`src/rtl/seq_gen_if.sv`:
```
// Handshake bundle for the seq_gen serial pattern transmitter.
// The loop input exists only when SEQ_GEN_LOOP_EN is defined.
interface seq_gen_if #(
    parameter int WIDTH = 8
) ();
    logic             pat_ld;
    logic [WIDTH-1:0] pat_in;
    logic             start;
`ifdef SEQ_GEN_LOOP_EN
    logic             loop;
`endif
    logic             dout;
    logic             dvalid;
    logic             busy;
    logic             done;

    modport master (
`ifdef SEQ_GEN_LOOP_EN
        output loop,
`endif
        output pat_ld, pat_in, start,
        input  dout, dvalid, busy, done
    );

    modport slave (
`ifdef SEQ_GEN_LOOP_EN
        input  loop,
`endif
        input  pat_ld, pat_in, start,
        output dout, dvalid, busy, done
    );
endinterface

```
`src/rtl/seq_gen.sv`:
```
// Serial pattern transmitter: shifts a WIDTH-bit pattern out MSB-first, idles high.
// Optional continuous repeat mode is compiled in with SEQ_GEN_LOOP_EN.
//
// state | meaning
// IDLE  | line high, accepts pat_ld and start
// SHIFT | pattern bits on dout, counter tracks bits remaining
// DONE  | last bit emitted; next edge raises done and returns to IDLE
module seq_gen #(
    parameter int               WIDTH   = 8,
    parameter logic [WIDTH-1:0] PATTERN = 8'b0101_0101
) (
    input logic    clk,
    input logic    rst_n,
    seq_gen_if.slave bus
);
    localparam int             CW       = $clog2(WIDTH);
    localparam logic [CW-1:0]  CNT_LAST = CW'(WIDTH - 1);
    localparam logic [CW-1:0]  CNT_ONE  = CW'(1);

    typedef enum logic [1:0] {
        IDLE  = 2'd0,
        SHIFT = 2'd1,
        DONE  = 2'd2
    } state_t;

    state_t           state_q;
    logic [1:0]       rst_q;
    logic             run_ok;
    logic [WIDTH-1:0] pat_q;
    logic [WIDTH-1:0] sreg_q;
    logic [CW-1:0]    cnt_q;
    logic             dout_q;
    logic             dvalid_q;
    logic             busy_q;
    logic             done_q;
    logic             loop_req;
    logic [WIDTH-1:0] load_val;

`ifdef SEQ_GEN_LOOP_EN
    assign loop_req = bus.loop;
`else
    assign loop_req = 1'b0;
`endif

    // Reset asserts asynchronously but releases through two flops before start is honoured.
    always_ff @(posedge clk or negedge rst_n) begin
        if (!rst_n) begin
            rst_q <= 2'b00;
        end else begin
            rst_q <= {rst_q[0], 1'b1};
        end
    end

    assign run_ok = rst_q[1];

    always_comb begin
        load_val = pat_q;
        if (bus.pat_ld) begin
            load_val = bus.pat_in;
        end
    end

    always_ff @(posedge clk or negedge rst_n) begin
        if (!rst_n) begin
            state_q  <= IDLE;
            pat_q    <= PATTERN;
            sreg_q   <= '1;
            cnt_q    <= '0;
            dout_q   <= 1'b1;
            dvalid_q <= 1'b0;
            busy_q   <= 1'b0;
            done_q   <= 1'b0;
        end else begin
            case (state_q)
                IDLE: begin
                    dout_q   <= 1'b1;
                    dvalid_q <= 1'b0;
                    busy_q   <= 1'b0;
                    done_q   <= 1'b0;
                    if (bus.pat_ld) begin
                        pat_q <= bus.pat_in;
                    end
                    if (bus.start && run_ok) begin
                        state_q  <= SHIFT;
                        dout_q   <= load_val[WIDTH-1];
                        sreg_q   <= {load_val[WIDTH-2:0], 1'b1};
                        cnt_q    <= CNT_LAST;
                        dvalid_q <= 1'b1;
                        busy_q   <= 1'b1;
                    end
                end
                SHIFT: begin
                    busy_q   <= 1'b1;
                    dvalid_q <= 1'b1;
                    done_q   <= 1'b0;
                    if (cnt_q == '0) begin
                        // Loop wrap: next frame's MSB follows bit 0 with no gap.
                        dout_q <= pat_q[WIDTH-1];
                        sreg_q <= {pat_q[WIDTH-2:0], 1'b1};
                        cnt_q  <= CNT_LAST;
                    end else begin
                        dout_q <= sreg_q[WIDTH-1];
                        sreg_q <= {sreg_q[WIDTH-2:0], 1'b1};
                        cnt_q  <= cnt_q - CNT_ONE;
                        if (cnt_q == CNT_ONE && !loop_req) begin
                            state_q <= DONE;
                        end
                    end
                end
                DONE: begin
                    state_q  <= IDLE;
                    dout_q   <= 1'b1;
                    dvalid_q <= 1'b0;
                    busy_q   <= 1'b1;
                    done_q   <= 1'b1;
                end
                default: begin
                    state_q  <= IDLE;
                    dout_q   <= 1'b1;
                    dvalid_q <= 1'b0;
                    busy_q   <= 1'b0;
                    done_q   <= 1'b0;
                    cnt_q    <= '0;
                end
            endcase
        end
    end

    assign bus.dout   = dout_q;
    assign bus.dvalid = dvalid_q;
    assign bus.busy   = busy_q;
    assign bus.done   = done_q;
endmodule

```
`src/flat_wrapper.sv`:
```
// flat-port wrapper written by rule: the top's interface ports become plain ports
module seq_gen_flat 
#(
    parameter int               WIDTH   = 8,
    parameter logic [WIDTH-1:0] PATTERN = 8'b0101_0101
)
  (clk, rst_n, bus_pat_ld, bus_pat_in, bus_start, bus_dout, bus_dvalid, bus_busy, bus_done);
  seq_gen_if #(.WIDTH(WIDTH)) bus_i ();
  input logic clk;
  input logic rst_n;
  input wire logic [$bits(bus_i.pat_ld)-1:0] bus_pat_ld;
  input wire logic [$bits(bus_i.pat_in)-1:0] bus_pat_in;
  input wire logic [$bits(bus_i.start)-1:0] bus_start;
  output wire logic [$bits(bus_i.dout)-1:0] bus_dout;
  output wire logic [$bits(bus_i.dvalid)-1:0] bus_dvalid;
  output wire logic [$bits(bus_i.busy)-1:0] bus_busy;
  output wire logic [$bits(bus_i.done)-1:0] bus_done;
  assign bus_i.pat_ld = bus_pat_ld;
  assign bus_i.pat_in = bus_pat_in;
  assign bus_i.start = bus_start;
  assign bus_dout = bus_i.dout;
  assign bus_dvalid = bus_i.dvalid;
  assign bus_busy = bus_i.busy;
  assign bus_done = bus_i.done;
  seq_gen #(.WIDTH(WIDTH), .PATTERN(PATTERN)) u_core (.clk(clk), .rst_n(rst_n), .bus(bus_i));
endmodule
```
`config.mk`:
```
export PLATFORM = ihp-sg13g2
export DESIGN_NAME = seq_gen_flat
export DESIGN_NICKNAME = d
export VERILOG_FILES = /design/src/rtl/seq_gen_if.sv /design/src/rtl/seq_gen.sv /design/src/flat_wrapper.sv
export SDC_FILE = /design/constraint.sdc
export NUM_CORES = 1
export LEC_CHECK = 0
export BUFFER_PORTS_ARGS = -buffer_cell sg13g2_buf_2
export CAP_MARGIN = 5
export CORE_UTILIZATION = 55
export CTS_CLUSTER_SIZE = 6
export DETAILED_ROUTE_END_ITERATION = 8
export PLACE_DENSITY = 0.85
export SYNTH_ARGS = -nofsm -noshare
export SYNTH_HDL_FRONTEND = slang
export SYNTH_SLANG_ARGS = --single-unit
```
`constraint.sdc`:
```
create_clock -name clk -period 1.1 [get_ports clk]
set_input_delay 0.22 -clock clk [delete_from_list [all_inputs] [get_ports clk]]
set_output_delay 0.22 -clock clk [all_outputs]
set_load 0.005 [all_outputs]
```
Word level (Yosys, flattened, before mapping)
Index checks and enable logic that the tools add are counted.
Cells by class
  reduce and logical (&&, ||, !) cells: 8
  equality and inequality tests: 6
  $add $sub $neg: 1
  bitwise operators: 1
  multiplexer cells: 18
Operators by type and width (count)
  2-to-1 mux 8 bit: 3
  case mux 8 bit (2 select lines): 1
  case mux 3 bit (3 select lines): 1
  2-to-1 mux 2 bit: 3
  2-to-1 mux 3 bit: 2
  case mux 1 bit (2 select lines): 3
  2-to-1 mux 1 bit: 4
  inequality test 2 x 1 -> 1 bit, second input constant: 2
  case mux 2 bit (2 select lines): 1
  AND reduction 2 bit: 2
  equality test 3 x 1 -> 1 bit, second input constant: 1
  logical NOT 3 bit: 1
  AND reduction 3 bit: 1
  subtractor 3 x 1 -> 3 bit, second input constant: 1
  equality test 2 x 1 -> 1 bit, second input constant: 1
  equality test 2 bit, second input constant: 1
  logical NOT 2 bit: 1
  inequality test 2 bit, second input constant: 1
  nonzero test 2 bit: 1
  OR reduction 2 bit: 1
  logical AND 1 bit: 1
  NOT 1 bit: 1
Storage, ports and cells
  flip-flop bits (word level): 27
  output and inout bits: 4
  bits of input ports: 12
  logic and storage cells: 43

Longest topological paths before layout
Gate-level depths: netlist (run 1).
  depth in word-level cells: 4
  gate-level depth with buffers: 6
  gate-level depth less buffers: 5

Worst setup path before layout (run 1)
No wires, ideal clock.
  path type: in2reg
  from: input bus_pat_ld
  to: register u_core.sreg_q[6]
  arrival time: 0.786 ns
  path slack: 0.195 ns
  setup time: 0.119 ns
  stages on the path: 4
  path buffers: 1
  required time: 0.981 ns
  path through: buf_1 mux2_1 a221oi_1 mux2_1
On the way
  cells in the longest elaborated chain, start to end: 3
RTL lines
  start, declared: line flat_wrapper.sv:11  | input wire logic [$bits(bus_i.pat_ld)-1:0] bus_pat_ld;
  2-to-1 mux 8 bit: line seq_gen.sv:58  | if (bus.pat_ld) begin
  2-to-1 mux 8 bit: line seq_gen.sv:83  | if (bus.start && run_ok) begin
  case mux 8 bit (2 select lines): line seq_gen.sv:74  | case (state_q)
  end signal, assigned: line seq_gen.sv:86  | sreg_q <= {load_val[WIDTH-2:0], 1'b1};
  end signal, assigned: line seq_gen.sv:99  | sreg_q <= {pat_q[WIDTH-2:0], 1'b1};
  end signal, assigned: line seq_gen.sv:103  | sreg_q <= {sreg_q[WIDTH-2:0], 1'b1};
  end, declared: line seq_gen.sv:30  | logic [WIDTH-1:0] sreg_q;
Every way passes these cells. The select of a mux whose other input is x is not followed.
A chain may end at the register's enable or synchronous reset.

Worst setup path in the final report (run 1)
  from: register u_core.state_q[0]
  to: register u_core.sreg_q[6]
On the way
  cells in the longest elaborated chain, start to end: 3
  elaborated cells between the ends (all ways): 6
  those cells by class: eq/ne (2); mux (1); reduce/logical (3)
RTL lines
  start, declared: line seq_gen.sv:26  | state_t state_q;
  start signal, assigned: line seq_gen.sv:65  | state_q <= IDLE;
  start signal, assigned: line seq_gen.sv:84  | state_q <= SHIFT;
  start signal, assigned: line seq_gen.sv:106  | state_q <= DONE;
  equality test 2 x 1 -> 1 bit / logical NOT 2 bit (equally long branches): line seq_gen.sv:74
  nonzero test 2 bit (no source line) / inequality test 2 x 1 -> 1 bit (equally long branches)
  AND reduction 2 bit (no source line)
Parallel ways exist; a longest one is shown, timed or not.

==> out/results.tsv, run 1 <==
metric	value	unit
drive_gt1_frac	0.2095	
rows	16	
ys_seq_area_frac	0.5442	
hold_viol	0	
cts_tree	done	
metal2_length	1.942	mm
synth_fp_nets	128	
synth_most_common_cell	dfrbpq_1	
cts.sinks	26	
tns	0	ps
route.metal4.wl	131	um
taps	0	
regArea	1274	sq um
clk_latency	210	ps
synth_xor_area_frac	0	
gr-total-overflow	0	
synth_common_cells	26 x dfrbpq_1, 16 x mux2_1, 10 x o21ai_1, 9 x nor2_1, 8 x a21oi_1	
cap_violations	0	
critPathCaptureType	flop	
first_iter_violations	34	
finalSetupViolCount	0	
slew_violations	0	
worstHoldStart	bus_pat_in[2]	
min_period	1009	ps
antenna_found_initial	0	
vias_per_cell	6.473	
drt-total-wl	3.639	mm
status	finished, final reports clean	
netlist_area	2341	sq um
multi_input_area	898.1	sq um
areaGrowthSynthToFinish	9.690	%
hold_buffers	0	
rsz0062_at_grt	no	
p_per_area	1358	nW/um^2
cts_buffer_depth	2	
gp_congestion	0.4751	
cts_resized	0	
relSlewSlack	0.9162	
synth-main-ff-cell	dfrbpq_1	
grt_start_max_net_pins	9	
grt_use_metal4	0	
postLayoutCellArea	2567	sq um
reg2reg_depth	5	
netlist_top_cells_area	dfrbpq_1 54%, mux2_1 12%, a221oi_1 4.3%	
critPathLaunchType	flop	
grt_pass1_wl	5.796	mm
start_util	0.5972	
busiest_layer	Metal2	
avgSynthCellArea	20.18	sq um
cts-htree-levels	2	
hold_ws	139.9	ps
yosysTopAreaCell	dfrbpq_1	
ir_drop	8.514	mV
die_h	100.2	um
hpwlAfterDp	2.646	mm
gr-usage-all-layers	0.05382	
dr_wl_metal3	1.564	mm
layout.nets	160	
grtUsagemetal3	0.08252	
metal2_usage	0.1399	
synth_seq_cells	26	
final_cells	148	
ys_types	22	
route.detailed.wl_per_inst	24.59	um
worstPathArrival	1110	ps
drv_fanout	0	
reg2reg_from	u_core.state_q[0]$_DFFE_PN0P_	
hold_class	in -> reg	
cp-startpoint	u_core.state_q[0]$_DFFE_PN0P_	
yosysTopAreaCellShare	0.5442	
antenna_left	0	
nFillCells	197	
numCtsBuffers	5	
drcViolationCount	0	
cp.required	1200	ps
crit_end	u_core.sreg_q[6]$_DFFE_PN1P_	
antennaDiodeCount	0	
postPlaceCellArea	2473	sq um
rr_endpoint	u_core.sreg_q[6]$_DFFE_PN1P_	
fp.coreArea	3919	sq um
die_area	10050	sq um
synthSimpleGateAreaFrac	0.1465	
dp_cells	138	
fmax	0.9912	GHz
root_buffer	buf_2	
via_count	958	
p_leak	0.09869	uW
rrSetupSlack	90	ps
synth_compound_area_frac	0.1132	
ys_warn_count	1	
pin_count	16	
path_clk_slew	80	ps
synth_comb_area_leader	simple AND/OR/NAND/NOR gates	
worst-path-max-fanout	8	
synthCells	116	
fin_util	0.6551	
worstMarginPinSlew	210.1	ps
drt_first_pass_iters	4	
io_buffers	15	
path_class	reg -> reg	
die_w	100.2	um
synthMuxAreaShare	0.1240	
grt_pass1_vias	975	
skew	17.29	ps
min_period_over_period	0.9171	
==> per-layer routing <==
| layer | share of wire | up-vias |
|---|---|---|
| Metal5 | 0 | - |
| Metal2 | 0.53 | 442 |
| Metal1 | - | 498 |
| Metal3 | 0.43 | 18 |
| Metal4 | 0.036 | 0 |
==> per-stage QoR <==
step	setup slack [ps]	power [uW]
finish	91.14	3485
global route	16.29	3680
CTS	15.45	3431
detailed placement	39.36	3154
global placement	98.29	3089
floorplan	194.9	2922
==> flip-flops by register name (all words and copies together) (netlist names) <==
register           cells
u_core.pat_q           8
u_core.sreg_q          7
u_core.cnt_q           3
u_core.rst_q           2
u_core.state_q         2
u_core.bus.busy        1
u_core.bus.done        1
u_core.bus.dout        1
u_core.bus.dvalid      1
==> worst min path at each step <==
| stage | end | slack (ps) | cells past startpoint |
|---|---|---|---|
| final | u_core.pat_q[2]$_DFFE_PN1P_ | 140 | 2 |
| after detailed placement | u_core.rst_q[1]$_DFF_PN0_ | 200 | 0 |
| after CTS | u_core.pat_q[2]$_DFFE_PN1P_ | 130 | 2 |
| after global routing | u_core.pat_q[4]$_DFFE_PN1P_ | 120 | 2 |
| after global placement | u_core.rst_q[1]$_DFF_PN0_ | 180 | 0 |
| after floorplan | u_core.rst_q[1]$_DFF_PN0_ | 180 | 0 |
==> repair_timing <==
action	4_1_cts	5_1_grt
pin swaps	1	1
setup buffers	0	3
endpoints found under the setup margin	1	5
==> placed cells by master (no fill, tap or decap) <==
cell,count
nand2_1,5
mux2_1,16
dfrbpq_1,26
or2_2,1
nor3_2,3
buf_1,12
inv_2,1
nand3_1,1
a21oi_1,8
nor2b_1,3
nor2b_2,1
nor2_1,9
a221oi_1,7
and2_1,6
nor3_1,7
buf_2,21
inv_1,6
o21ai_1,10
buf_8,3
tiehi,1
nand2b_2,1
==> logic make-up after synthesis <==
kind of cell	Yosys count
other	1
AO/OA/AOI/OAI	25
buffers and inverters	11
AND/OR/NAND/NOR	37
multiplexers	16
flip-flops	26
==> where the power goes <==
part / switching [uW] / internal [uW]
Sequential: 193 / 1830
Combinational: 536 / 635
Clock: 190 / 97.1
Total: 918 / 2570
==> worst max-delay path: stages, from the launching register on <==
cell and delay, ps:
dfrbpq_1 290, nand2b_2 140, buf_1 150, nor3_1 150, a221oi_1 70, mux2_1 130
==> cell type report <==
| cell class | count | share of cell area |
|---|---|---|
| sequential | 26 | 0.4961 |
| clock buffer | 5 | 0.01767 |
| timing repair buffer | 31 | 0.1180 |
| tie | 1 | 0.002827 |
| multi-input combinational | 78 | 0.3498 |
| clock inverter | 2 | 0.004240 |
| inverter | 5 | 0.01131 |
No activity file was read; power rests on OpenSTA's default activity.
==> run 2: changes to the inputs <==
--- a/config.mk
+++ b/config.mk
@@ -10,6 +10,8 @@
 export CORE_UTILIZATION = 55
 export CTS_CLUSTER_SIZE = 6
 export DETAILED_ROUTE_END_ITERATION = 8
+export GPL_TIMING_DRIVEN = 0
+export MAX_ROUTING_LAYER = Metal4
 export PLACE_DENSITY = 0.85
 export SYNTH_ARGS = -nofsm -noshare
 export SYNTH_HDL_FRONTEND = slang
==> run 2 against run 1 <==
Compared with the run above:
- flip-flop and latch count stayed put
- first-iteration DRC count grew to 3.2 times the previous value
- utilization is 3.9 points higher
- combinational power is 27% higher
- die area stayed put
- sequential share of layout area is 2.7 points lower
- clock power hardly changed
- count of clock-buffer cells in the layout stayed put
- via count is 8.4% higher
- maximum frequency is 3.8% lower
- power is 9.3% higher
- critical endpoint unchanged
- largest power group unchanged
- highest routed layer unchanged
==> out/results.tsv, run 2 (same netlist as run 1, synthesis figures left out) <==
metric	value	unit
final_cell_mix	25 x buf_2, 24 x dfrbpq_1, 16 x mux2_1	
status	finished, final reports clean	
min_period_over_period	0.9537	
final_cells	155	
tns	0	ps
hold_class	in -> reg	
postLayoutCellArea	2722	sq um
metal2_length	2.415	mm
cts_tree	done	
cts-htree-levels	2	
grt_pass1_wl	6.768	mm
reg.largest.list	u_core.pat_q: 8 flops, u_core.sreg_q: 7 flops, u_core.cnt_q: 3 flops	
p_per_area	1400	nW/um^2
gr-usage-all-layers	0.09173	
cap_violations	0	
critPathLaunchType	primary input	
gp_congestion	0.6015	
pre_cts_slack	-276.4	ps
drt-total-wl	4.406	mm
first_iter_violations	109	
path_class	in -> reg	
slowest_delay	210	ps
nFillCells	179	
antenna_found_initial	0	
finalSetupViolCount	0	
dp_cells	143	
relSlewSlack	0.9033	
regArea	1277	sq um
taps	0	
rsz0062_at_grt	no	
rows	16	
setup_slack	50.93	ps
worstPathArrival	1150	ps
vias_per_cell	6.697	
p_leak	0.09488	uW
p_total	3811	uW
slew_violations	0	
root_buffer	buf_2	
dr_wl_metal3	1.698	mm
clk_latency	210	ps
antennaDiodeCount	0	
cts_buffer_depth	2	
die_w	100.2	um
die_h	100.2	um
skew	9.314	ps
grt_pass1_vias	1035	
multi_input_area	912.6	sq um
critPathCaptureType	flop	
postPlaceCellArea	2564	sq um
grt_start_max_net_pins	9	
start_util	0.5972	
drv_fanout	0	
drt_first_pass_iters	4	
areaGrowthSynthToFinish	16.28	%
min_period	1049	ps
die_area	10050	sq um
numCtsBuffers	5	
pin_count	16	
largest_register	u_core.pat_q	
final_common_cell	buf_2	
path_clk_slew	80	ps
cp.required	1200	ps
largest_reg_flops	8	
ir_drop	8.263	mV
drcViolationCount	0	
worstPathCellList	buf_2 -> buf_1 -> buf_1 -> mux2_1 -> a221oi_1 -> mux2_1	
critical-path-slowest-cell	mux2_1	
route.detailed.wl_per_inst	28.43	um
worst-path-max-fanout	8	
antenna_left	0	
cts.sinks	26	
layout.nets	167	
fmax	0.9532	GHz
io_buffers	15	
route.metal4.wl	293	um
hold_viol	0	
worstMarginPinSlew	242.4	ps
via_count	1038	
drive_gt1_frac	0.2774	
hold_buffers	0	
gr-total-overflow	0	
fp.coreArea	3919	sq um
hpwlAfterDp	2.966	mm
-- run 2: final timing paths --
path	startpoint	to	slack (ps)	depth (start not counted)
max	bus_pat_ld	u_core.sreg_q[6]$_DFFE_PN1P_	50	6
min reg2reg	u_core.rst_q[0]$_DFF_PN0_	u_core.rst_q[1]$_DFF_PN0_	200	0
max reg2reg	u_core.cnt_q[2]$_DFFE_PN0P_	u_core.sreg_q[6]$_DFFE_PN1P_	60	5
min	bus_pat_in[4]	u_core.pat_q[4]$_DFFE_PN1P_	140	2
min in group asynchronous	rst_n	u_core.rst_q[1]$_DFF_PN0_	460	3
max in group asynchronous	rst_n	u_core.pat_q[0]$_DFFE_PN1P_	520	3
-- run 2: final cells by class --
type / count / area share
flip-flops and latches: 26 / 0.4693
multi-input cells: 78 / 0.3353
repair buffers: 33 / 0.1293
plain buffers: 5 / 0.03200
clock buffers: 5 / 0.01667
inverters: 5 / 0.01067
clock inverters: 2 / 0.004000
tie cells: 1 / 0.002667
-- run 2: worst max-delay path: cells and delay by family --
kind	cells	cell delay, ps
AOI/OAI and AO/OA	1	180
buffers and inverters	3	400
muxes	2	360
-- run 2: per-layer routing --
metal	global-route usage	share of wire
Metal2	0.1782	0.55
Metal4	0.004480	0.067
Metal3	0.09231	0.39
Metal5	-	0
-- run 2: per-stage QoR --
step | hold WS (ps) | utilization
after floorplan | 183.6 | -
after global placement | 184.0 | 0.6319
after detailed placement | 184.2 | 0.6542
after CTS | 128.6 | 0.6894
after global routing | 107.3 | 0.6944
final | 136.1 | 0.6944
-- run 2: power by group --
part	total, uW	internal [uW]	switching (uW)
sequential	2030	1840	192
combinational	1490	833	656
clock	290	96.9	193
-- run 2: repair_timing --
action / 4_1_cts / 5_1_grt
endpoints found under the setup margin: 15 / 10
hold endpoints to repair: 0 / 0
setup buffers: 5 / 1
gates resized for setup: 12 / 7
pin swaps: 4 / 1
==> run 3: changes to the inputs <==
--- a/config.mk
+++ b/config.mk
@@ -7,12 +7,12 @@
 export LEC_CHECK = 0
 export BUFFER_PORTS_ARGS = -buffer_cell sg13g2_buf_2
 export CAP_MARGIN = 5
-export CORE_UTILIZATION = 55
+export CORE_UTILIZATION = 45
 export CTS_CLUSTER_SIZE = 6
 export DETAILED_ROUTE_END_ITERATION = 8
-export GPL_TIMING_DRIVEN = 0
+export GPL_TIMING_DRIVEN = 1
 export MAX_ROUTING_LAYER = Metal4
-export PLACE_DENSITY = 0.85
+export PLACE_DENSITY = 0.73
 export SYNTH_ARGS = -nofsm -noshare
 export SYNTH_HDL_FRONTEND = slang
 export SYNTH_SLANG_ARGS = --single-unit
==> run 3 against run 2 <==
Compared with the run above:
- first-iteration DRC count down 35%
- count of clock-buffer cells in the layout unchanged
- cell count down 5.2%
- sequential power about the same
- critical path type is now reg -> reg
- combinational power down 28%
- highest routed layer unchanged
- critical path depth down 1
==> out/results.tsv, run 3 (same netlist as run 1, synthesis figures left out) <==
metric	value	unit
largest_register	u_core.pat_q	
antennaDiodeCount	0	
die_area	11470	sq um
min_period	982.3	ps
taps	0	
postLayoutCellArea	2564	sq um
drt_first_pass_iters	4	
path_class	reg -> reg	
worstHoldStart	bus_pat_in[2]	
die_w	107.1	um
relSlewSlack	0.9139	
largest_reg_flops	8	
hold_class	in -> reg	
swShare	0.2515	
gr-usage-all-layers	0.06668	
io_buffers	15	
path_delay_family	flip-flops	
final_common_cell	dfrbpq_1	
gr-total-overflow	0	
hold_viol	0	
grt_start_max_net_pins	9	
die_h	107.1	um
final_cell_mix	26 x dfrbpq_1, 17 x buf_2, 16 x mux2_1	
pin_count	16	
reg2reg_from	u_core.state_q[1]$_DFFE_PN0P_	
p_leak	0.1546	uW
p_comb_frac	0.309	
clk_latency	190	ps
drcViolationCount	0	
path_clk_slew	50	ps
cts_tree	done	
status	finished, final reports clean	
path_buf_inv	1	
p_sw	877.2	uW
p_seq_frac	0.584	
gp_congestion	0.5606	
via_count	945	
dr_wl_metal3	1.564	mm
rsz0062_at_grt	no	
tns	0	ps
antenna_found_initial	0	
critPathLaunchType	flop	
hold_buffers	0	
ir_drop	13.06	mV
cts.sinks	26	
cts_resized	0	
postPlaceCellArea	2480	sq um
route.detailed.wl_per_inst	24.05	um
power.internal	2610	uW
rows	18	
drt-total-wl	3.535	mm
pre_cts_slack	96.88	ps
cp-startpoint	u_core.state_q[1]$_DFFE_PN0P_	
vias_per_cell	6.429	
nFillCells	290	
drive_gt1_frac	0.2109	
root_buffer	buf_4	
min_period_over_period	0.8930	
fmax	1.018	GHz
worstMarginPinSlew	216.0	ps
cp.required	1180	ps
hpwlAfterDp	2.700	mm
start_util	0.4810	
finalSetupViolCount	0	
p_per_area	1360	nW/um^2
slowest_delay	250	ps
fp.coreArea	4866	sq um
antenna_left	0	
reg.largest.list	u_core.pat_q: 8 flops, u_core.sreg_q: 7 flops, u_core.cnt_q: 3 flops	
layout.nets	159	
grt_pass1_wl	5.904	mm
worstPathCellList	nand2b_2 -> buf_1 -> nor2_1 -> a221oi_1 -> mux2_1	
metal2_length	1.915	mm
critical-path-slowest-cell	dfrbpq_1	
worstPathArrival	1060	ps
cap_violations	0	
hold_ws	163.3	ps
first_iter_violations	71	
cts-htree-levels	2	
route.metal4.wl	55	um
worst-path-max-fanout	8	
cts_buffer_depth	2	
critPathCaptureType	flop	
skew	3.537	ps
drv_fanout	0	
setup_slack	117.7	ps
grt_pass1_vias	982	
power_frac_clock	0.107	
numCtsBuffers	5	
postCtsSetupBuffers	0	
areaGrowthSynthToFinish	9.535	%
slew_violations	0	
run 3: power by group through the flow:
stage	clock network (uW)	registers (uW)	logic, uW
finish	373	2040	1080
detailed placement	0	2060	1080
CTS	385	2040	1080
global route	424	2080	1190
floorplan	0	1990	934
global placement	0	2040	1050
run 3: worst paths after layout:
kind | cells past startpoint | slack [ps] | to
worst max-delay path | 5 | 120 | u_core.sreg_q[3]$_DFFE_PN1P_
worst min-delay path | 2 | 160 | u_core.pat_q[2]$_DFFE_PN1P_
worst max register to register | 5 | 120 | u_core.sreg_q[3]$_DFFE_PN1P_
worst min register to register | 0 | 210 | u_core.rst_q[1]$_DFF_PN0_
max in group asynchronous | 2 | 560 | u_core.sreg_q[1]$_DFFE_PN1P_
min in group asynchronous | 1 | 250 | u_core.pat_q[6]$_DFFE_PN1P_
run 3: through the flow:
stage | utilization | power (uW) | cells
after floorplan | - | 2922 | 116
after global placement | 0.5097 | 3086 | 140
after detailed placement | 0.5097 | 3132 | 140
after CTS | 0.5268 | 3507 | 147
after global routing | 0.5268 | 3692 | 147
final | 0.5268 | 3488 | 147
run 3: worst register-to-register path, delay by kind of cell, from the launching register on:
kind | cells | stage delay (ps)
flops | 1 | 250
buf+inv | 1 | 150
simple gates | 2 | 190
compound gates | 1 | 160
mux | 1 | 130
run 3: routing by layer:
metal	GRT usage	up-vias	part of all wire
Metal5	-	-	0
Metal2	0.1212	445	0.54
Metal1	-	490	-
Metal4	0	0	0.016
Metal3	0.07592	10	0.44
run 3: final cells by class:
class                   count  area, sq um  area share
clock buffers               5        72.58     0.02831
clock inverters             2        10.89    0.004246
inverters                   5        29.03     0.01132
multi-input cells          78        898.1      0.3503
flip-flops and latches     26         1274      0.4968
tie cells                   1        7.258    0.002831
repair buffers             30        272.2      0.1062
